The PDK used here is ASAP7 with modified .lib files: the timing, capacitance and power values were changed, while the .lef, .gds and wire RC files are unchanged. All results below are for the modified .lib, and differ from what the original PDK gives.

$ cat config.mk
export PLATFORM = asap7
export DESIGN_NAME = multi_cycle_seq
export DESIGN_NICKNAME = d
export VERILOG_FILES = /design/src/rtl/multi_cycle_seq.sv
export SDC_FILE = /design/constraint.sdc
export NUM_CORES = 1
export LEC_CHECK = 0
export ABC_AREA = 1
export BUFFER_PORTS_ARGS = -buffer_cell BUFx2_ASAP7_75t_R
export CAP_MARGIN = 20
export CORE_MARGIN = 0.5
export CORE_UTILIZATION = 41
export CORNER = WC
export CTS_BUF_LIST = BUFx16f_ASAP7_75t_R
export CTS_CLUSTER_SIZE = 20
export DETAILED_ROUTE_END_ITERATION = 10
export PLACE_DENSITY = 0.74
export SETUP_SLACK_MARGIN = 5.0
export SYNTH_ARGS = -nofsm -noshare
export SYNTH_HDL_FRONTEND = slang
export SYNTH_SLANG_ARGS = --single-unit
export WC_NLDM_LIB_FILES = /design/modified/asap7sc7p5t_AO_RVT_SS_nldm_211120.lib /design/modified/asap7sc7p5t_INVBUF_RVT_SS_nldm_220122.lib /design/modified/asap7sc7p5t_OA_RVT_SS_nldm_211120.lib /design/modified/asap7sc7p5t_SIMPLE_RVT_SS_nldm_211120.lib /design/modified/asap7sc7p5t_SEQ_RVT_SS_nldm_220123.lib
$ cat constraint.sdc
# times in ps, capacitances in fF
create_clock -name clk -period 682 [get_ports clk]
set_clock_uncertainty 15 [all_clocks]
set_input_delay 34.1 -clock clk [delete_from_list [all_inputs] [get_ports clk]]
set_output_delay 34.1 -clock clk [all_outputs]
set_load 2 [all_outputs]
$ cat src/rtl/multi_cycle_seq.sv
// Multi-cycle instruction sequencer: FETCH/DECODE/EXEC/MEM/WB control strobes plus halt handling.
// Optional SEQ_TRAP_EN: unsupported types trap in TRAP with a sticky illegal flag, instead of retiring as NOPs.
//
// state  | meaning
// FETCH  | request instruction, wait for imem_ack
// DECODE | latch instr_type
// EXEC   | ALU cycle, pick MEM or WB
// MEM    | data access, wait for dmem_ack
// WB     | register/PC update, count retirement
// HALT   | parked while halt_req is held
// TRAP   | unsupported type, exit by reset only
module multi_cycle_seq #(
    parameter int RETIRED_W = 32
) (
    input  logic                 clk,
    input  logic                 rst,
    input  logic [4:0]           instr_type,
    input  logic                 branch_taken,
    input  logic                 imem_ack,
    input  logic                 dmem_ack,
    input  logic                 halt_req,
    output logic                 imem_req,
    output logic                 ir_we,
    output logic                 dmem_req,
    output logic                 dmem_we,
    output logic                 alu_en,
    output logic                 rf_we,
    output logic                 pc_we,
    output logic                 pc_sel,
    output logic                 halted,
    output logic                 illegal,
    output logic [2:0]           state,
    output logic [RETIRED_W-1:0] retired
);

    localparam logic [2:0] S_FETCH  = 3'd0;
    localparam logic [2:0] S_DECODE = 3'd1;
    localparam logic [2:0] S_EXEC   = 3'd2;
    localparam logic [2:0] S_MEM    = 3'd3;
    localparam logic [2:0] S_WB     = 3'd4;
    localparam logic [2:0] S_HALT   = 3'd5;
    localparam logic [2:0] S_TRAP   = 3'd6;

    localparam logic [4:0] T_LOAD      = 5'd1;
    localparam logic [4:0] T_STORE     = 5'd2;
    localparam logic [4:0] T_OP        = 5'd3;
    localparam logic [4:0] T_OP_IMM    = 5'd4;
    localparam logic [4:0] T_OP_32     = 5'd5;
    localparam logic [4:0] T_OP_IMM_32 = 5'd6;
    localparam logic [4:0] T_LUI       = 5'd7;
    localparam logic [4:0] T_AUIPC     = 5'd8;
    localparam logic [4:0] T_JAL       = 5'd9;
    localparam logic [4:0] T_JALR      = 5'd10;
    localparam logic [4:0] T_BRANCH    = 5'd11;

    logic [2:0]           state_q, state_d;
    logic [4:0]           type_q;
    logic [RETIRED_W-1:0] retired_q;
    logic                 is_store, is_mem, is_wb_class, writes_rf, takes_target;

    always_comb begin
        is_store     = (type_q == T_STORE);
        is_mem       = (type_q == T_LOAD) || is_store;
        is_wb_class  = type_q inside {T_OP, T_OP_IMM, T_OP_32, T_OP_IMM_32, T_LUI,
                                      T_AUIPC, T_JAL, T_JALR, T_BRANCH};
        writes_rf    = type_q inside {T_LOAD, T_OP, T_OP_IMM, T_OP_32, T_OP_IMM_32,
                                      T_LUI, T_AUIPC, T_JAL, T_JALR};
        takes_target = (type_q == T_JAL) || (type_q == T_JALR) ||
                       ((type_q == T_BRANCH) && branch_taken);
    end

    always_ff @(posedge clk) begin
        if (rst) state_q <= S_FETCH;
        else     state_q <= state_d;
    end

    always_ff @(posedge clk) begin
        if (rst) begin
            type_q    <= 5'd0;
            retired_q <= '0;
        end else begin
            if (state_q == S_DECODE) type_q <= instr_type;
            if (state_q == S_WB)     retired_q <= retired_q + {{(RETIRED_W-1){1'b0}}, 1'b1};
        end
    end

`ifdef SEQ_TRAP_EN
    logic illegal_q;

    always_ff @(posedge clk) begin
        if (rst)                                                illegal_q <= 1'b0;
        else if (state_q == S_EXEC && !is_mem && !is_wb_class) illegal_q <= 1'b1;
    end

    assign illegal = illegal_q;
`else
    assign illegal = 1'b0;
`endif

    always_comb begin
        state_d = state_q;
        case (state_q)
            S_FETCH:  if (imem_ack) state_d = S_DECODE;
            S_DECODE: state_d = S_EXEC;
            S_EXEC: begin
                if (is_mem)           state_d = S_MEM;
                else if (is_wb_class) state_d = S_WB;
`ifdef SEQ_TRAP_EN
                else                  state_d = S_TRAP;
`else
                else                  state_d = S_WB;   // unsupported type retires as a NOP
`endif
            end
            S_MEM:    if (dmem_ack) state_d = S_WB;
            S_WB:     state_d = halt_req ? S_HALT : S_FETCH;
            S_HALT:   state_d = halt_req ? S_HALT : S_FETCH;
`ifdef SEQ_TRAP_EN
            S_TRAP:   state_d = S_TRAP;
`else
            S_TRAP:   state_d = S_FETCH;
`endif
            default:  state_d = S_FETCH;
        endcase
    end

    always_comb begin
        imem_req = 1'b0;
        ir_we    = 1'b0;
        dmem_req = 1'b0;
        dmem_we  = 1'b0;
        alu_en   = 1'b0;
        rf_we    = 1'b0;
        pc_we    = 1'b0;
        pc_sel   = 1'b0;
        halted   = 1'b0;
        case (state_q)
            S_FETCH: begin
                imem_req = 1'b1;
                ir_we    = imem_ack;
            end
            S_EXEC:  alu_en = 1'b1;
            S_MEM: begin
                dmem_req = 1'b1;
                dmem_we  = is_store;
            end
            S_WB: begin
                pc_we  = 1'b1;
                rf_we  = writes_rf;
                pc_sel = takes_target;
            end
            S_HALT:  halted = 1'b1;
            default: ;
        endcase
    end

    assign state   = state_q;
    assign retired = retired_q;

endmodule

$ cat asap7_excerpts/config.mk
# Excerpt of asap7/config.mk
# A value set with ?= is a default, which the design's own settings replace.
export DONT_USE_CELLS          = *x1p*_ASAP7* *xp*_ASAP7*
export DONT_USE_CELLS          += SDF* ICG*
export MIN_ROUTING_LAYER       ?= M2
export MIN_CLK_ROUTING_LAYER   ?= M4
export MAX_ROUTING_LAYER       ?= M7
$ cat asap7_excerpts/tech.lef
# Excerpt of asap7/lef/asap7_tech_1x_201209.lef
LAYER M2
  TYPE ROUTING ;
  DIRECTION HORIZONTAL ;
  WIDTH 0.018 ;
  PITCH 0.045 0.036 ;
END M2
LAYER M3
  TYPE ROUTING ;
  DIRECTION VERTICAL ;
  PITCH 0.036 ;
  WIDTH 0.018 ;
END M3
LAYER M4
  TYPE ROUTING ;
  DIRECTION HORIZONTAL ;
  PITCH 0.048 ;
  WIDTH 0.024 ;
END M4
LAYER M5
  TYPE ROUTING ;
  DIRECTION VERTICAL ;
  PITCH 0.048 ;
  WIDTH 0.024 ;
END M5
LAYER M6
  TYPE ROUTING ;
  DIRECTION HORIZONTAL ;
  PITCH 0.064 ;
  WIDTH 0.032 ;
END M6
LAYER M7
  TYPE ROUTING ;
  DIRECTION VERTICAL ;
  PITCH 0.064 ;
  WIDTH 0.032 ;
  TYPE ROUTING ;
  DIRECTION VERTICAL ;
END M7
# Excerpt of asap7/lef/asap7sc7p5t_28_R_1x_220121a.lef
SITE asap7sc7p5t
  CLASS CORE ;
  SIZE 0.054 BY 0.270 ;
END asap7sc7p5t
$ cat asap7_excerpts/setRC.tcl
# Excerpt of asap7/setRC.tcl
# kohm/um and fF/um, for estimates until the routed wires are extracted.
set_layer_rc -layer M2 -resistance 4.62311E-02 -capacitance 1.84542E-01
set_layer_rc -layer M3 -resistance 3.63251E-02 -capacitance 1.53955E-01
set_layer_rc -layer M4 -resistance 2.03083E-02 -capacitance 1.89434E-01
set_layer_rc -layer M5 -resistance 1.93005E-02 -capacitance 1.71593E-01
set_layer_rc -layer M6 -resistance 1.18619E-02 -capacitance 1.76146E-01
set_layer_rc -layer M7 -resistance 1.25311E-02 -capacitance 1.47030E-01
set_wire_rc -signal -resistance 3.23151E-02 -capacitance 1.73323E-01
set_wire_rc -clock -resistance 5.13971E-02 -capacitance 1.44549E-01
$ cat asap7_excerpts/modified/cells.lib
/* modified .lib (not the original values) */
/* An excerpt, not the whole library; the values are the modified ones that the flow read. It holds,
   for a selection of cell families, the type with the most total area after synthesis of the first
   run. It also covers part of the worst setup path after layout of the first run. Some of that
   path's arcs have their delay table, with only the index points near the path's slews and loads.
   Where several tables fit an arc's edges, the slowest sets its delay; tables that set no delay on
   this path are left out. The other tables are samples, cut to their first index points. Units and
   nominal conditions, the same in each file, are given once. Everything else is left out. */
/* /design/modified/asap7sc7p5t_AO_RVT_SS_nldm_211120.lib (modified) */
library (asap7sc7p5t_AO_RVT_SS_nldm_211120) {
  delay_model : table_lookup;
  capacitive_load_unit (1,ff);
  leakage_power_unit : "1pW";
  time_unit : "1ps";
  voltage_unit : "1V";
  nom_voltage : 0.63;
  lu_table_template (delay_template_7x7_x1) {
    variable_1 : input_net_transition;
    variable_2 : total_output_net_capacitance;
  }
  cell (AO32x1_ASAP7_75t_R) {
    area : 0.11664;
    pin (Y) {
      direction : output;
      function : "(A1 * A2 * A3) + (B1 * B2)";
      max_capacitance : 46.08;
      timing () {
        related_pin : "A2";
        timing_sense : positive_unate;
        timing_type : combinational;
        when : "(A1 * A3 * B1 * !B2)";
        cell_rise (delay_template_7x7_x1) {
          index_1 ("40, 80");
          index_2 ("0.72, 1.44, 2.88");
          values ( \
            "58.0973, 66.3879, 80.7895", \
            "69.2075, 77.6658, 92.3119" \
          );
        }
      }
    }
    pin (A1) {
      direction : input;
      capacitance : 0.504336;
      rise_capacitance : 0.501234;
      fall_capacitance : 0.504336;
    }
    pin (A2) {
      direction : input;
      capacitance : 0.413482;
      rise_capacitance : 0.413482;
      fall_capacitance : 0.410586;
    }
    pin (A3) {
      direction : input;
      capacitance : 0.465646;
      rise_capacitance : 0.465646;
      fall_capacitance : 0.461521;
    }
    pin (B1) {
      direction : input;
      capacitance : 0.448623;
      rise_capacitance : 0.448623;
      fall_capacitance : 0.44837;
    }
    pin (B2) {
      direction : input;
      capacitance : 0.402942;
      rise_capacitance : 0.402942;
      fall_capacitance : 0.398416;
    }
  }
  cell (AOI21x1_ASAP7_75t_R) {
    area : 0.11664;
    leakage_power () {
      value : 1826.86;
    }
    pin (Y) {
      direction : output;
      function : "(!A1 * !B) + (!A2 * !B)";
      max_capacitance : 23.04;
    }
    pin (A1) {
      direction : input;
      capacitance : 1.11181;
      rise_capacitance : 1.10247;
      fall_capacitance : 1.11181;
    }
    pin (A2) {
      direction : input;
      capacitance : 0.95618;
      rise_capacitance : 0.95618;
      fall_capacitance : 0.953751;
    }
    pin (B) {
      direction : input;
      capacitance : 1.15166;
      rise_capacitance : 1.15166;
      fall_capacitance : 1.14938;
    }
  }
}
/* /design/modified/asap7sc7p5t_INVBUF_RVT_SS_nldm_220122.lib (modified) */
library (asap7sc7p5t_INVBUF_RVT_SS_nldm_211120) {
  lu_table_template (delay_template_7x7_x1) {
    variable_1 : input_net_transition;
    variable_2 : total_output_net_capacitance;
  }
  power_lut_template (power_template_7x7_x1) {
    variable_1 : input_transition_time;
    variable_2 : total_output_net_capacitance;
  }
  cell (BUFx2_ASAP7_75t_R) {
    area : 0.0729;
    leakage_power () {
      value : 2734.55;
    }
    pin (Y) {
      direction : output;
      function : "A";
      max_capacitance : 92.16;
      timing () {
        related_pin : "A";
        timing_sense : positive_unate;
        timing_type : combinational;
        cell_rise (delay_template_7x7_x1) {
          index_1 ("20, 40");
          index_2 ("1.44, 2.88");
          values ( \
            "53.2167, 62.6033", \
            "65.3296, 74.7527" \
          );
        }
      }
    }
    pin (A) {
      direction : input;
      capacitance : 0.379875;
      rise_capacitance : 0.379875;
      fall_capacitance : 0.379781;
    }
  }
  cell (INVx1_ASAP7_75t_R) {
    area : 0.04374;
    leakage_power () {
      value : 1378.96;
    }
    pin (Y) {
      direction : output;
      function : "!A";
      max_capacitance : 46.08;
      internal_power () {
        related_pin : "A";
        rise_power (power_template_7x7_x1) {
          index_1 ("5, 10");
          index_2 ("0.72, 1.44, 2.88");
          values ( \
            "0.0498568, 0.0506264, 0.0511736", \
            "0.0484316, 0.0495286, 0.0501736" \
          );
        }
      }
    }
    pin (A) {
      direction : input;
      capacitance : 0.451437;
      rise_capacitance : 0.451437;
      fall_capacitance : 0.450927;
    }
  }
  cell (INVx2_ASAP7_75t_R) {
    area : 0.05832;
    pin (Y) {
      direction : output;
      function : "!A";
      max_capacitance : 92.16;
      timing () {
        related_pin : "A";
        timing_sense : negative_unate;
        timing_type : combinational;
        cell_rise (delay_template_7x7_x1) {
          index_1 ("20, 40");
          index_2 ("2.88, 5.76");
          values ( \
            "20.552, 30.3888", \
            "27.6055, 38.3344" \
          );
        }
      }
    }
    pin (A) {
      direction : input;
      capacitance : 0.865301;
      rise_capacitance : 0.865301;
      fall_capacitance : 0.863967;
    }
  }
}
/* /design/modified/asap7sc7p5t_OA_RVT_SS_nldm_211120.lib (modified) */
library (asap7sc7p5t_OA_RVT_SS_nldm_211120) {
  lu_table_template (delay_template_7x7_x1) {
    variable_1 : input_net_transition;
    variable_2 : total_output_net_capacitance;
  }
  cell (OAI21x1_ASAP7_75t_R) {
    area : 0.11664;
    leakage_power () {
      value : 1985.58;
    }
    pin (Y) {
      direction : output;
      function : "(!A1 * !A2) + (!B)";
      max_capacitance : 46.08;
      timing () {
        related_pin : "A1";
        timing_sense : negative_unate;
        timing_type : combinational;
        cell_rise (delay_template_7x7_x1) {
          index_1 ("5, 10");
          index_2 ("0.72, 1.44, 2.88");
          values ( \
            "15.5655, 20.3819, 29.867", \
            "17.0186, 21.8122, 31.3655" \
          );
        }
      }
    }
    pin (A1) {
      direction : input;
      capacitance : 1.05909;
      rise_capacitance : 1.05909;
      fall_capacitance : 1.04903;
    }
    pin (A2) {
      direction : input;
      capacitance : 0.900598;
      rise_capacitance : 0.900598;
      fall_capacitance : 0.898674;
    }
    pin (B) {
      direction : input;
      capacitance : 1.20259;
      rise_capacitance : 1.20164;
      fall_capacitance : 1.20259;
    }
  }
}
/* /design/modified/asap7sc7p5t_SIMPLE_RVT_SS_nldm_211120.lib (modified) */
library (asap7sc7p5t_SIMPLE_RVT_SS_nldm_211120) {
  lu_table_template (delay_template_7x7_x1) {
    variable_1 : input_net_transition;
    variable_2 : total_output_net_capacitance;
  }
  power_lut_template (power_template_7x7_x1) {
    variable_1 : input_transition_time;
    variable_2 : total_output_net_capacitance;
  }
  cell (AND3x1_ASAP7_75t_R) {
    area : 0.08748;
    leakage_power () {
      value : 2080.76;
    }
    pin (Y) {
      direction : output;
      function : "(A * B * C)";
      max_capacitance : 46.08;
      timing () {
        related_pin : "A";
        timing_sense : positive_unate;
        timing_type : combinational;
        cell_rise (delay_template_7x7_x1) {
          index_1 ("40, 80");
          index_2 ("1.44, 2.88");
          values ( \
            "59.1586, 71.7384", \
            "70.4366, 83.3769" \
          );
        }
      }
    }
    pin (A) {
      direction : input;
      capacitance : 0.389554;
      rise_capacitance : 0.388403;
      fall_capacitance : 0.389554;
    }
    pin (B) {
      direction : input;
      capacitance : 0.362904;
      rise_capacitance : 0.362904;
      fall_capacitance : 0.356409;
    }
    pin (C) {
      direction : input;
      capacitance : 0.362344;
      rise_capacitance : 0.362344;
      fall_capacitance : 0.354592;
    }
  }
  cell (NAND2x1_ASAP7_75t_R) {
    area : 0.08748;
    leakage_power () {
      value : 1081.09;
    }
    pin (Y) {
      direction : output;
      function : "(!A) + (!B)";
      max_capacitance : 46.08;
      timing () {
        related_pin : "A";
        timing_sense : negative_unate;
        timing_type : combinational;
        cell_fall (delay_template_7x7_x1) {
          index_1 ("40, 80");
          index_2 ("0.72, 1.44");
          values ( \
            "20.892, 25.5696", \
            "26.5913, 32.7703" \
          );
        }
      }
      internal_power () {
        related_pin : "B";
        rise_power (power_template_7x7_x1) {
          index_1 ("5, 10, 20");
          index_2 ("0.72, 1.44");
          values ( \
            "0.125416, 0.129338", \
            "0.120265, 0.125177", \
            "0.116265, 0.118914" \
          );
        }
      }
    }
    pin (A) {
      direction : input;
      capacitance : 0.989642;
      rise_capacitance : 0.989642;
      fall_capacitance : 0.954889;
    }
    pin (B) {
      direction : input;
      capacitance : 0.989155;
      rise_capacitance : 0.989057;
      fall_capacitance : 0.989155;
    }
  }
  cell (NOR2x1_ASAP7_75t_R) {
    area : 0.08748;
    leakage_power () {
      value : 2001.74;
    }
    pin (Y) {
      direction : output;
      function : "(!A * !B)";
      max_capacitance : 46.08;
      timing () {
        related_pin : "A";
        timing_sense : negative_unate;
        timing_type : combinational;
        cell_rise (delay_template_7x7_x1) {
          index_1 ("5, 10, 20");
          index_2 ("0.72, 1.44");
          values ( \
            "23.8454, 31.7971", \
            "26.6363, 34.647", \
            "31.4678, 39.5383" \
          );
        }
      }
    }
    pin (A) {
      direction : input;
      capacitance : 0.893195;
      rise_capacitance : 0.867437;
      fall_capacitance : 0.893195;
    }
    pin (B) {
      direction : input;
      capacitance : 0.907871;
      rise_capacitance : 0.907871;
      fall_capacitance : 0.906234;
    }
  }
  cell (OR3x1_ASAP7_75t_R) {
    area : 0.08748;
    leakage_power () {
      value : 2379.45;
    }
    pin (Y) {
      direction : output;
      function : "(A) + (B) + (C)";
      max_capacitance : 46.08;
      timing () {
        related_pin : "A";
        timing_sense : positive_unate;
        timing_type : combinational;
        cell_rise (delay_template_7x7_x1) {
          index_1 ("5, 10, 20");
          index_2 ("0.72, 1.44");
          values ( \
            "25.6036, 32.0898", \
            "27.9247, 34.4429", \
            "32.5536, 39.0372" \
          );
        }
      }
    }
    pin (A) {
      direction : input;
      capacitance : 0.384425;
      rise_capacitance : 0.384425;
      fall_capacitance : 0.383907;
    }
    pin (B) {
      direction : input;
      capacitance : 0.357632;
      rise_capacitance : 0.353016;
      fall_capacitance : 0.357632;
    }
    pin (C) {
      direction : input;
      capacitance : 0.357997;
      rise_capacitance : 0.351743;
      fall_capacitance : 0.357997;
    }
  }
  cell (TIELOx1_ASAP7_75t_R) {
    area : 0.04374;
    leakage_power () {
      value : 3.62877;
    }
    pin (L) {
      direction : output;
      function : "0";
    }
  }
  cell (XNOR2x2_ASAP7_75t_R) {
    area : 0.16038;
    leakage_power () {
      value : 3870.35;
    }
    pin (Y) {
      direction : output;
      function : "(A * B) + (!A * !B)";
      max_capacitance : 92.16;
      timing () {
        related_pin : "A";
        timing_sense : positive_unate;
        timing_type : combinational;
        when : "B";
        cell_rise (delay_template_7x7_x1) {
          index_1 ("5, 10");
          index_2 ("1.44, 2.88, 5.76");
          values ( \
            "48.6611, 57.6415, 73.1581", \
            "50.6806, 59.6642, 75.1823" \
          );
        }
      }
    }
    pin (A) {
      direction : input;
      capacitance : 0.938279;
      rise_capacitance : 0.937432;
      fall_capacitance : 0.938279;
    }
    pin (B) {
      direction : input;
      capacitance : 0.893143;
      rise_capacitance : 0.893143;
      fall_capacitance : 0.804594;
    }
  }
}
/* /design/modified/asap7sc7p5t_SEQ_RVT_SS_nldm_220123.lib (modified) */
library (asap7sc7p5t_SEQ_RVT_SS_nldm_220123) {
  lu_table_template (delay_template_7x7) {
    variable_1 : input_net_transition;
    variable_2 : total_output_net_capacitance;
  }
  power_lut_template (passive_power_template_7x1) {
    variable_1 : input_transition_time;
  }
  cell (DFFHQNx1_ASAP7_75t_R) {
    area : 0.2916;
    leakage_power () {
      value : 3242.69;
    }
    pin (QN) {
      direction : output;
      function : "IQN";
      max_capacitance : 46.08;
      timing () {
        related_pin : "CLK";
        timing_sense : non_unate;
        timing_type : rising_edge;
        cell_rise (delay_template_7x7) {
          index_1 ("10, 20, 40");
          index_2 ("2.88, 5.76");
          values ( \
            "109.025, 134.354", \
            "113.43, 138.769", \
            "121.588, 146.922" \
          );
        }
      }
    }
    pin (CLK) {
      direction : input;
      capacitance : 0.397508;
      rise_capacitance : 0.397445;
      fall_capacitance : 0.397508;
      internal_power () {
        when : "(!D * !QN)";
        fall_power (passive_power_template_7x1) {
          index_1 ("5, 10, 20");
          values ( \
            "0.261755, 0.260535, 0.258159" \
          );
        }
      }
    }
    pin (D) {
      direction : input;
      capacitance : 0.467006;
      rise_capacitance : 0.467006;
      fall_capacitance : 0.461605;
    }
    ff (IQN,IQNN) {
      clocked_on : "CLK";
      next_state : "!D";
    }
  }
}
(results with the modified .lib)
# Use of the excerpt's cells after synthesis of the first run
[synth_cell_usage]
columns = ["cell_type", "n", "total_area_um2"]
rows = [
  ["DFFHQNx1", 40, 11.664],
  ["NAND2x1", 50, 4.374],
  ["INVx1", 75, 3.280],
  ["NOR2x1", 28, 2.449],
  ["OAI21x1", 21, 2.449],
  ["AND3x1", 19, 1.662],
  ["AOI21x1", 13, 1.516],
  ["BUFx2", 16, 1.166],
  ["OR3x1", 11, 0.962],
  ["INVx2", 11, 0.642],
  ["XNOR2x2", 1, 0.160],
  ["AO32x1", 1, 0.117],
  ["TIELOx1", 1, 0.044],
  ["other types (18)", 107, 12.626],
  ["all cells", 394, 43.113],
]

# Cell delays on the worst setup path of the routed design of the first run
# Extracted parasitics: loads include the wires, and delays are computed at the effective capacitance, not at the whole load.
[layout_path_start]
path_kind = "reg-to-output"
launch_clock_arrival_ps = 101.1
[layout_arcs]
columns = ["cell_type", "pins", "edges", "wire_delay_in_ps", "input_slew_ps", "load_fF", "cell_delay_ps"]
rows = [
  ["DFFHQNx1", "CLK -> QN", "rise -> rise", 0.0, 28.3, 3.31, 120.4],
  ["NAND2x1", "A -> Y", "rise -> fall", 0.4, 78.7, 0.87, 27.7],
  ["INVx2", "A -> Y", "fall -> rise", 0.0, 27.9, 5.23, 31.5],
  ["AND3x1", "A -> Y", "rise -> rise", 0.3, 46.2, 1.69, 63.0],
  ["AND3x1", "A -> Y", "rise -> rise", 0.2, 42.2, 1.62, 61.3],
  ["AO32x1", "A2 -> Y", "rise -> rise", 0.1, 41.3, 0.42, 55.0],
  ["BUFx2", "A -> Y", "rise -> rise", 0.0, 24.9, 2.28, 61.5],
]
[layout_path_end]
arrival_time_ps = 522.9
required_ps = 632.9
setup_slack_ps = 110.0

(results with the modified .lib)
==> results of run 1 <==
cell families (layout without fill, tap and decap cells):
logic type | after synthesis | count (layout) | share of synthesized area
DFF | 40 | 40 | 0.271
AOI/OAI and AO/OA | 59 | 59 | 0.149
and+or+nand+nor | 166 | 166 | 0.396
other | 1 | 1 | 0.00101
buffers and inverters | 127 | 159 | 0.180
xor gates and xnor gates | 1 | 1 | 0.00372
worst max-delay path, stage by stage (launching register included):
cell	delay [ps]
DFFHQNx1	120
NAND2x1	28
INVx2	31
AND3x1	63
AND3x1	61
AO32x1	55
BUFx2	62
cell usage in the layout (no fill, tap or decap), types with 2 or more instances in the layout:
cell type / netlist / final
NOR2x1: 28 / 28
INVx2: 11 / 12
OAI21x1: 21 / 21
BUFx16f: 0 / 6
NAND2x1: 50 / 50
NAND2x2: 6 / 6
AND4x1: 11 / 11
INVx3: 3 / 3
INVx4: 2 / 2
NAND3x2: 3 / 3
DFFHQNx1: 40 / 40
AND3x1: 19 / 19
INVx1: 75 / 74
AO21x1: 16 / 16
NAND3x1: 11 / 11
OA21x2: 2 / 2
NOR2x2: 10 / 10
AOI21x1: 13 / 13
OR3x1: 11 / 11
BUFx2: 16 / 59
OA211x2: 5 / 5
AND2x2: 14 / 14
where the power goes:
part	internal (mW)	total, mW	switching (mW)
registers	0.0348	0.0382	0.00334
clock network	0.0276	0.0494	0.0218
logic	0.00919	0.0266	0.0168
metal layers:
metal	vias to the layer above	wire length [um]	track usage
M7	-	0	0
M6	0	0	0
M5	0	14	0.0147
M4	24	56	0.0249
M3	136	384	0.165
M2	1589	323	0.178
M1	1249	-	-
metrics by stage:
stage                     hold slack, ps  cells
after CTS                           1.75    500
final                               2.55    500
after global placement              93.3    487
after global routing                7.05    500
after floorplan                     59.4    394
after detailed placement            93.7    487
area by class of cell:
| cell class | instances | area share |
|---|---|---|
| multi-input combinational | 226 | 0.486 |
| clock buffer | 6 | 0.0396 |
| tap | 74 | 0.0444 |
| clock inverter | 2 | 0.00869 |
| sequential | 40 | 0.240 |
| inverter | 91 | 0.0890 |
| timing repair buffer | 60 | 0.0914 |
| tie | 1 | 0.000899 |
worst max-delay path by stage:
stage                   to  cells after the start  slack, ps     start
4_1_cts              rf_we                      6        111  state[0]
2_1_floorplan  retired[21]                     10        153  state[0]
6_report             rf_we                      6        110  state[0]
5_1_grt              rf_we                      6         95  state[0]
3_3_place_gp   retired[31]                     10        151  state[0]
3_5_place_dp   retired[31]                     10        139  state[0]
registers in the layout (all words and copies together) (netlist names):
name and count:
state 3, retired 32, type_q 5
synth_stat cells:
cell type and instances:
INVx3 3, DFFHQNx1 40, OA211x2 5, NOR2x2 10, AND3x1 19, AND4x2 1, BUFx4f 4, NAND2x1 50
OAI21x1 21, BUFx3 9, OR4x1 1, AND4x1 11, BUFx6f 7, INVx1 75, AO221x1 1, TIELOx1 1
XNOR2x2 1, AOI21x1 13, NOR2x1 28, AO32x1 1, OR2x2 1, OR3x1 11, AND2x2 14, BUFx2 16
NAND2x2 6, INVx2 11, NAND3x2 3, OA21x2 2, AO21x1 16, INVx4 2, NAND3x1 11
repair_timing:
action | in CTS | in global routing
hold buffers | 5 | 0
gates resized for setup | 0 | 0
hold endpoints to repair | 5 | 0
==> impl_metrics.json, run 1 <==
{
  "die_area_um2": 127,
  "fin_util": 0.477,
  "yosys-top-cells-area": "DFFHQNx1 (27%), NAND2x1 (10%), INVx1 (7.6%)",
  "die_x_um": 11.3,
  "cts_buffers": 5,
  "setup_tns_ps": 0,
  "yosysWarnings": 1,
  "r2r_start": "state[0]",
  "n_antenna_cell": 0,
  "min_path_type": "in2reg",
  "rsz0062_at_grt": "no",
  "fin_nets": 436,
  "max_freq_mhz": 1750,
  "hp-start": "dmem_ack",
  "placed_cell_area_um2": 45.9,
  "die_h_um": 11.3,
  "gr-total-overflow": 0,
  "drt_pass1_iterations": 3,
  "htree_num_levels": 2,
  "startpoint_type": "register",
  "rows": 37,
  "cp_data_required_time_ps": 633,
  "core_um2": 102,
  "multiInputGateArea_um2": 23.6,
  "synth_top_cell_by_area": "DFFHQNx1",
  "hold_depth": 4,
  "cp-end-kind": "output pin",
  "setup_ws_ps": 110,
  "ioPinCount": 56,
  "crit_path_max_fanout": 6,
  "synth_cell_type_count": 31,
  "synthCells": 394,
  "critPathArrivalTime_ps": 523,
  "leakagePower_nw": 848,
  "drv_cap": 0,
  "ys_ff_latch": 40,
  "vias": 2998,
  "finalInstanceArea_um2": 48.6,
  "fin_crit_ps": 572,
  "worst-setup-path-type": "reg2out",
  "min_period_over_period": 0.839,
  "r2r_slack_ps": 127,
  "min_to": "state[1]",
  "drive_gt1_frac": 0.300,
  "syn_nets": 405,
  "grt_start_max_net_pins": 23,
  "hold_viol": 0,
  "peakVddDrop_mv": 1.16,
  "run_status": "finished clean",
  "clockBufferDepth": 2,
  "drtIter0Drc": 34,
  "tightest_slew_ps": 204,
  "synth_seq_area_share": 0.271,
  "postCtsSetupBuffers": 0,
  "grt_usage": 0.0790,
  "cts.sinks": 40,
  "register_area_um2": 11.7,
  "drc": 0,
  "synth.avg_cell_area_um2": 0.109,
  "viasPerCell": 6.00,
  "syn_area_um2": 43.1,
  "hpwl_um": 632,
  "grt_pass1_wl_mm": 1.28,
  "area_delta_synth_final_pct": 12.8,
  "relSlewSlack": 0.362,
  "wl_per_cell_um": 1.56,
  "clockRootBuffer": "BUFx16f",
  "ant_nets": 0,
  "gp_congestion": 0.545,
  "clk_pin_slew_ps": 28,
  "synth_top_area_share": 0.271,
  "cts_tree": "built",
  "setup_viol": 0,
  "io_buffers": 54,
  "first_global_vias": 2908,
  "initial_utilization": 0.423,
  "power_mw": 0.114,
  "maxSlewViolCount": 0,
  "ff2ff_path_depth": 10,
  "clk_latency_ps": 101,
  "pre_cts_ws_ps": 139,
  "wirelength_um": 778,
  "p_per_area_mw_per_mm2": 2350,
  "timing.rr.end": "retired[31]",
  "fill_cells": 535
}
(Power assumes the default switching activity.)
==> run 2: changes to the inputs <==
--- a/config.mk
+++ b/config.mk
@@ -14,7 +14,7 @@
 export CTS_BUF_LIST = BUFx16f_ASAP7_75t_R
 export CTS_CLUSTER_SIZE = 20
 export DETAILED_ROUTE_END_ITERATION = 10
-export PLACE_DENSITY = 0.74
+export PLACE_DENSITY = 0.76
 export SETUP_SLACK_MARGIN = 5.0
 export SYNTH_ARGS = -nofsm -noshare
 export SYNTH_HDL_FRONTEND = slang
==> constraint.sdc (replaced) <==
# times in ps, capacitances in fF
create_clock -name clk -period 497 [get_ports clk]
set_clock_uncertainty 15 [all_clocks]
set_input_delay 24.85 -clock clk [delete_from_list [all_inputs] [get_ports clk]]
set_output_delay 24.85 -clock clk [all_outputs]
set_load 2 [all_outputs]
(results with the modified .lib)
==> impl_metrics.json, run 2 (synthesis results as in run 1) <==
{
  "run_status": "finished, violations left",
  "failed_checks": "negative setup slack",
  "ant_nets": 0,
  "rows": 37,
  "viasPerCell": 5.90,
  "use_m4": 0.0230,
  "die_area_um2": 127,
  "drtIter0Drc": 35,
  "drv_cap": 0,
  "final_cell_mix": "INVx1 (62), BUFx2 (53), BUFx6f (47)",
  "clk_latency_ps": 102,
  "n_antenna_cell": 0,
  "io_buffers": 54,
  "peakVddDrop_mv": 1.32,
  "drc": 0,
  "min_period_over_period": 1.13,
  "groute.layer.m3.usage": 0.191,
  "cp_data_required_time_ps": 457,
  "grt_start_max_net_pins": 32,
  "first_global_vias": 3118,
  "setup_ws_ps": -63.1,
  "hpwl_um": 653,
  "die_x_um": 11.3,
  "power_mw": 0.164,
  "use_m2": 0.198,
  "cp-end-kind": "output pin",
  "min_path_type": "in2reg",
  "busiest_layer": "M2",
  "cts.sinks": 40,
  "maxSlewViolCount": 0,
  "htree_num_levels": 2,
  "worst-setup-path-type": "reg2out",
  "hold_viol": 0,
  "ioPinCount": 56,
  "wl_per_cell_um": 1.63,
  "crit_path_max_fanout": 2,
  "setup_viol": 15,
  "grt_pass1_wl_mm": 1.44,
  "leakagePower_nw": 1240,
  "cts_tree": "built",
  "dp_cells": 514,
  "drive_gt1_frac": 0.435,
  "tightest_slew_ps": 261,
  "core_um2": 102,
  "fin_nets": 479,
  "grt_usage": 0.0889,
  "fin_crit_ps": 560,
  "critPathArrivalTime_ps": 520,
  "largest_reg_flops": 32,
  "vias": 3206,
  "clk_pin_slew_ps": 26,
  "die_h_um": 11.3,
  "fill_cells": 505,
  "relSlewSlack": 0.184,
  "layout_commonest_cell": "INVx1",
  "clockRootBuffer": "BUFx16f",
  "drt_pass1_iterations": 2,
  "gp_congestion": 0.562,
  "gr-total-overflow": 0,
  "cts_buffers": 5,
  "clockBufferDepth": 2,
  "area_delta_synth_final_pct": 32.0,
  "max_freq_mhz": 1790,
  "startpoint_type": "register",
  "rsz0062_at_grt": "yes",
  "r2r_slack_ps": -27,
  "initial_utilization": 0.423,
  "wirelength_um": 887,
  "final_cell_count_no_fill": 543,
  "p_per_area_mw_per_mm2": 2880
}
## run 2: changes by cell type in the layout (fill, tap and decap cells not counted), moves of 6 or more
cell and delta:
BUFx6f +46, BUFx2 -6, INVx1 -12, NOR2x1 -6, NAND2x1 -8, NOR2x2 +7
INVx2 +9, NAND2x2 +8
## run 2: final cells by class
| type | count | area, um^2 | area share |
|---|---|---|---|
| Clock buffer | 6 | 1.92 | 0.0338 |
| Clock inverter | 2 | 0.117 | 0.00205 |
| Inverter | 91 | 4.62 | 0.0812 |
| Multi-Input combinational cell | 227 | 25.5 | 0.448 |
| Sequential cell | 40 | 11.7 | 0.205 |
| Tap cell | 74 | 2.16 | 0.0379 |
| Tie cell | 1 | 0.0437 | 0.000769 |
| Timing Repair Buffer | 102 | 10.9 | 0.191 |
## run 2: stage by stage
| stage | util | setup WS, ps | hold WS, ps | area [um^2] | setup TNS (ps) |
|---|---|---|---|---|---|
| finish | 0.558 | -63.1 | 8.34 | 56.9 | -257 |
| floorplan | - | -30.1 | 50.1 | 43.3 | -99.4 |
| detailed placement | 0.491 | -24.9 | 84.1 | 50.0 | -127 |
| CTS | 0.542 | -64.9 | 9.05 | 55.3 | -257 |
| global route | 0.558 | -81.8 | 12.0 | 56.9 | -639 |
| global placement | 0.491 | -17.5 | 83.8 | 50.0 | -59.1 |
## run 2: power by group
part	total, mW	internal, mW	switching [mW]
logic	0.0474	0.0194	0.0269
registers	0.0519	0.0477	0.00404
clock network	0.0648	0.0371	0.0277
## run 2: path summary, 6_finish.rpt
| check | startpoint | endpoint | cells past startpoint |
|---|---|---|---|
| hold / removal | rst | retired[24] | 3 |
| setup / recovery | state[1] | rf_we | 7 |
| setup reg to reg | retired[1] | retired[17] | 9 |
| hold reg to reg | retired[0] | retired[0] | 2 |
## run 2: routing by layer
metal / wire (um) / part of all wire / vias up
M4: 61 / 0.069 / 26
M7: 0 / 0 / -
M2: 335 / 0.38 / 1700
M3: 475 / 0.54 / 147
M5: 15 / 0.017 / 0
M1: - / - / 1333
M6: 0 / 0 / 0
## run 2: timing repair
action	CTS	global route
hold buffers	6	0
setup buffers	9	6
gates cloned	1	0
hold endpoints to repair	6	0
endpoints found under the setup margin	19	34
pin swaps	28	30
gates resized for setup	34	18
## run 2: critical path, stage by stage (launching register included)
cell      delay, ps
DFFHQNx1        107
NAND2x1          37
INVx2            19
BUFx6f           48
AND3x1           35
AND3x1           43
AO32x1           70
BUFx3            59
==> run 3: changes to the inputs <==
--- a/config.mk
+++ b/config.mk
@@ -6,7 +6,6 @@
 export NUM_CORES = 1
 export LEC_CHECK = 0
 export ABC_AREA = 1
-export BUFFER_PORTS_ARGS = -buffer_cell BUFx2_ASAP7_75t_R
 export CAP_MARGIN = 20
 export CORE_MARGIN = 0.5
 export CORE_UTILIZATION = 41
@@ -14,7 +13,9 @@
 export CTS_BUF_LIST = BUFx16f_ASAP7_75t_R
 export CTS_CLUSTER_SIZE = 20
 export DETAILED_ROUTE_END_ITERATION = 10
-export PLACE_DENSITY = 0.76
+export DONT_BUFFER_PORTS = 1
+export PLACE_DENSITY = 0.71
+export RECOVER_POWER = 100
 export SETUP_SLACK_MARGIN = 5.0
 export SYNTH_ARGS = -nofsm -noshare
 export SYNTH_HDL_FRONTEND = slang
(results with the modified .lib)
==> impl_metrics.json, run 3 (synthesis results as in run 1) <==
{
  "cts.sinks": 40,
  "peakVddDrop_mv": 1.42,
  "final_cell_count_no_fill": 510,
  "setup_tns_ps": -183,
  "hold-worst-slack_ps": 0.0665,
  "n_antenna_cell": 0,
  "core_um2": 102,
  "vias": 3104,
  "max_freq_mhz": 1850,
  "setup_viol": 16,
  "tightest_slew_ps": 200,
  "ant_nets": 0,
  "gp_congestion": 0.560,
  "largest_reg_flops": 32,
  "min_path_type": "in2reg",
  "cts_tree": "built",
  "relSlewSlack": 0.376,
  "setup_ws_ps": -42.2,
  "viasPerCell": 6.09,
  "leakagePower_nw": 1070,
  "cp_data_required_time_ps": 457,
  "clk_pin_slew_ps": 27,
  "grt_start_max_net_pins": 16,
  "min_period_over_period": 1.08,
  "run_status": "finished, violations left",
  "hold_viol": 0,
  "hpwl_um": 671,
  "cts_buffers": 5,
  "crit_path_max_fanout": 4,
  "clockBufferDepth": 2,
  "die_h_um": 11.3,
  "clockRootBuffer": "BUFx16f",
  "die_area_um2": 127,
  "grt_pass1_wl_mm": 1.40,
  "rows": 37,
  "maxSlewViolCount": 0,
  "drive_gt1_frac": 0.365,
  "critPathArrivalTime_ps": 499,
  "clk_latency_ps": 102,
  "cp-end-kind": "output pin",
  "wl_per_cell_um": 1.69,
  "placed_cell_area_um2": 48.7,
  "layout_commonest_cell": "INVx1",
  "power_mw": 0.160,
  "die_x_um": 11.3,
  "first_global_vias": 3062,
  "htree_num_levels": 2,
  "drt_pass1_iterations": 4,
  "fin_nets": 446,
  "io_buffers": 0,
  "gr-total-overflow": 0,
  "startpoint_type": "register",
  "grt_usage": 0.0873,
  "p_per_area_mw_per_mm2": 3020,
  "wl_m3_um": 436,
  "initial_utilization": 0.423,
  "wl_m2_um": 327,
  "drv_cap": 0,
  "fin_crit_ps": 539,
  "worst-setup-path-type": "reg2out",
  "drc": 0,
  "final_cell_mix": "INVx1 (66), NAND2x1 (45), DFFHQNx1 (40)",
  "rsz0062_at_grt": "yes",
  "drtIter0Drc": 22,
  "finalInstanceArea_um2": 52.8,
  "ioPinCount": 56,
  "failed_checks": "negative setup slack",
  "m4_length_um": 74,
  "dp_cells": 478,
  "area_delta_synth_final_pct": 22.5,
  "wirelength_um": 861
}
[run 3: cell types whose count changed in the layout (fill, tap and decap cells not counted), moves of 3 or more]
cell,delta
AND3x4,-3
INVx1,+4
NAND2x1,+3
INVx4,-3
BUFx6f,-10
BUFx2,-21
NAND2x2,-3
[run 3: worst paths after layout]
check	start	end	slack (ps)	cells past startpoint
worst max-delay path	state[0]	rf_we	-42	6
worst min-delay path	rst	retired[16]	0.07	2
worst max register to register	state[0]	retired[21]	-26	10
worst min register to register	retired[22]	retired[22]	112	1
[run 3: per-layer routing]
| metal | vias up | GRT usage | part of all wire |
|---|---|---|---|
| M5 | 0 | 0.0184 | 0.026 |
| M1 | 1270 | - | - |
| M4 | 29 | 0.0291 | 0.086 |
| M3 | 148 | 0.183 | 0.51 |
| M7 | - | 0 | 0 |
| M2 | 1657 | 0.192 | 0.38 |
| M6 | 0 | 0 | 0 |
[run 3: cell type report]
cell class	instances	area [um^2]
timing repair buffer	69	7.73
tap	74	2.16
multi-input combinational	227	24.7
clock buffer	6	1.92
inverter	91	4.49
fill	537	49.2
sequential	40	11.7
tie	1	0.0437
clock inverter	2	0.117
[run 3: power breakdown]
| group | total, mW | switching [mW] | internal, mW |
|---|---|---|---|
| Clock | 0.0650 | 0.0278 | 0.0371 |
| Sequential | 0.0518 | 0.00398 | 0.0477 |
| Combinational | 0.0429 | 0.0253 | 0.0167 |
| Total | 0.160 | 0.0571 | 0.102 |
[run 3: repair_timing]
| item | CTS | global route |
|---|---|---|
| pin swaps | 19 | 13 |
| endpoints found under the setup margin | 18 | 28 |
| resized for setup | 15 | 12 |
| cloned | 1 | 0 |
| setup buffers | 5 | 4 |
| endpoints found under the hold margin | 22 | 0 |
| hold buffers | 14 | 0 |
[run 3: critical path, cell delays in order (launching register included)]
cell	delay [ps]
DFFHQNx1	108
NAND2x1	25
INVx2	24
BUFx6f	50
AND3x1	53
AND3x1	61
AO32x1	75
[run 3: per-stage QoR]
step / worst slack [ps] / util
4_1_cts: -51.1 / 0.522
3_3_place_gp: -15.3 / 0.478
6_report: -42.2 / 0.518
2_1_floorplan: -30.1 / -
5_1_grt: -60.2 / 0.518
3_5_place_dp: -26.8 / 0.478
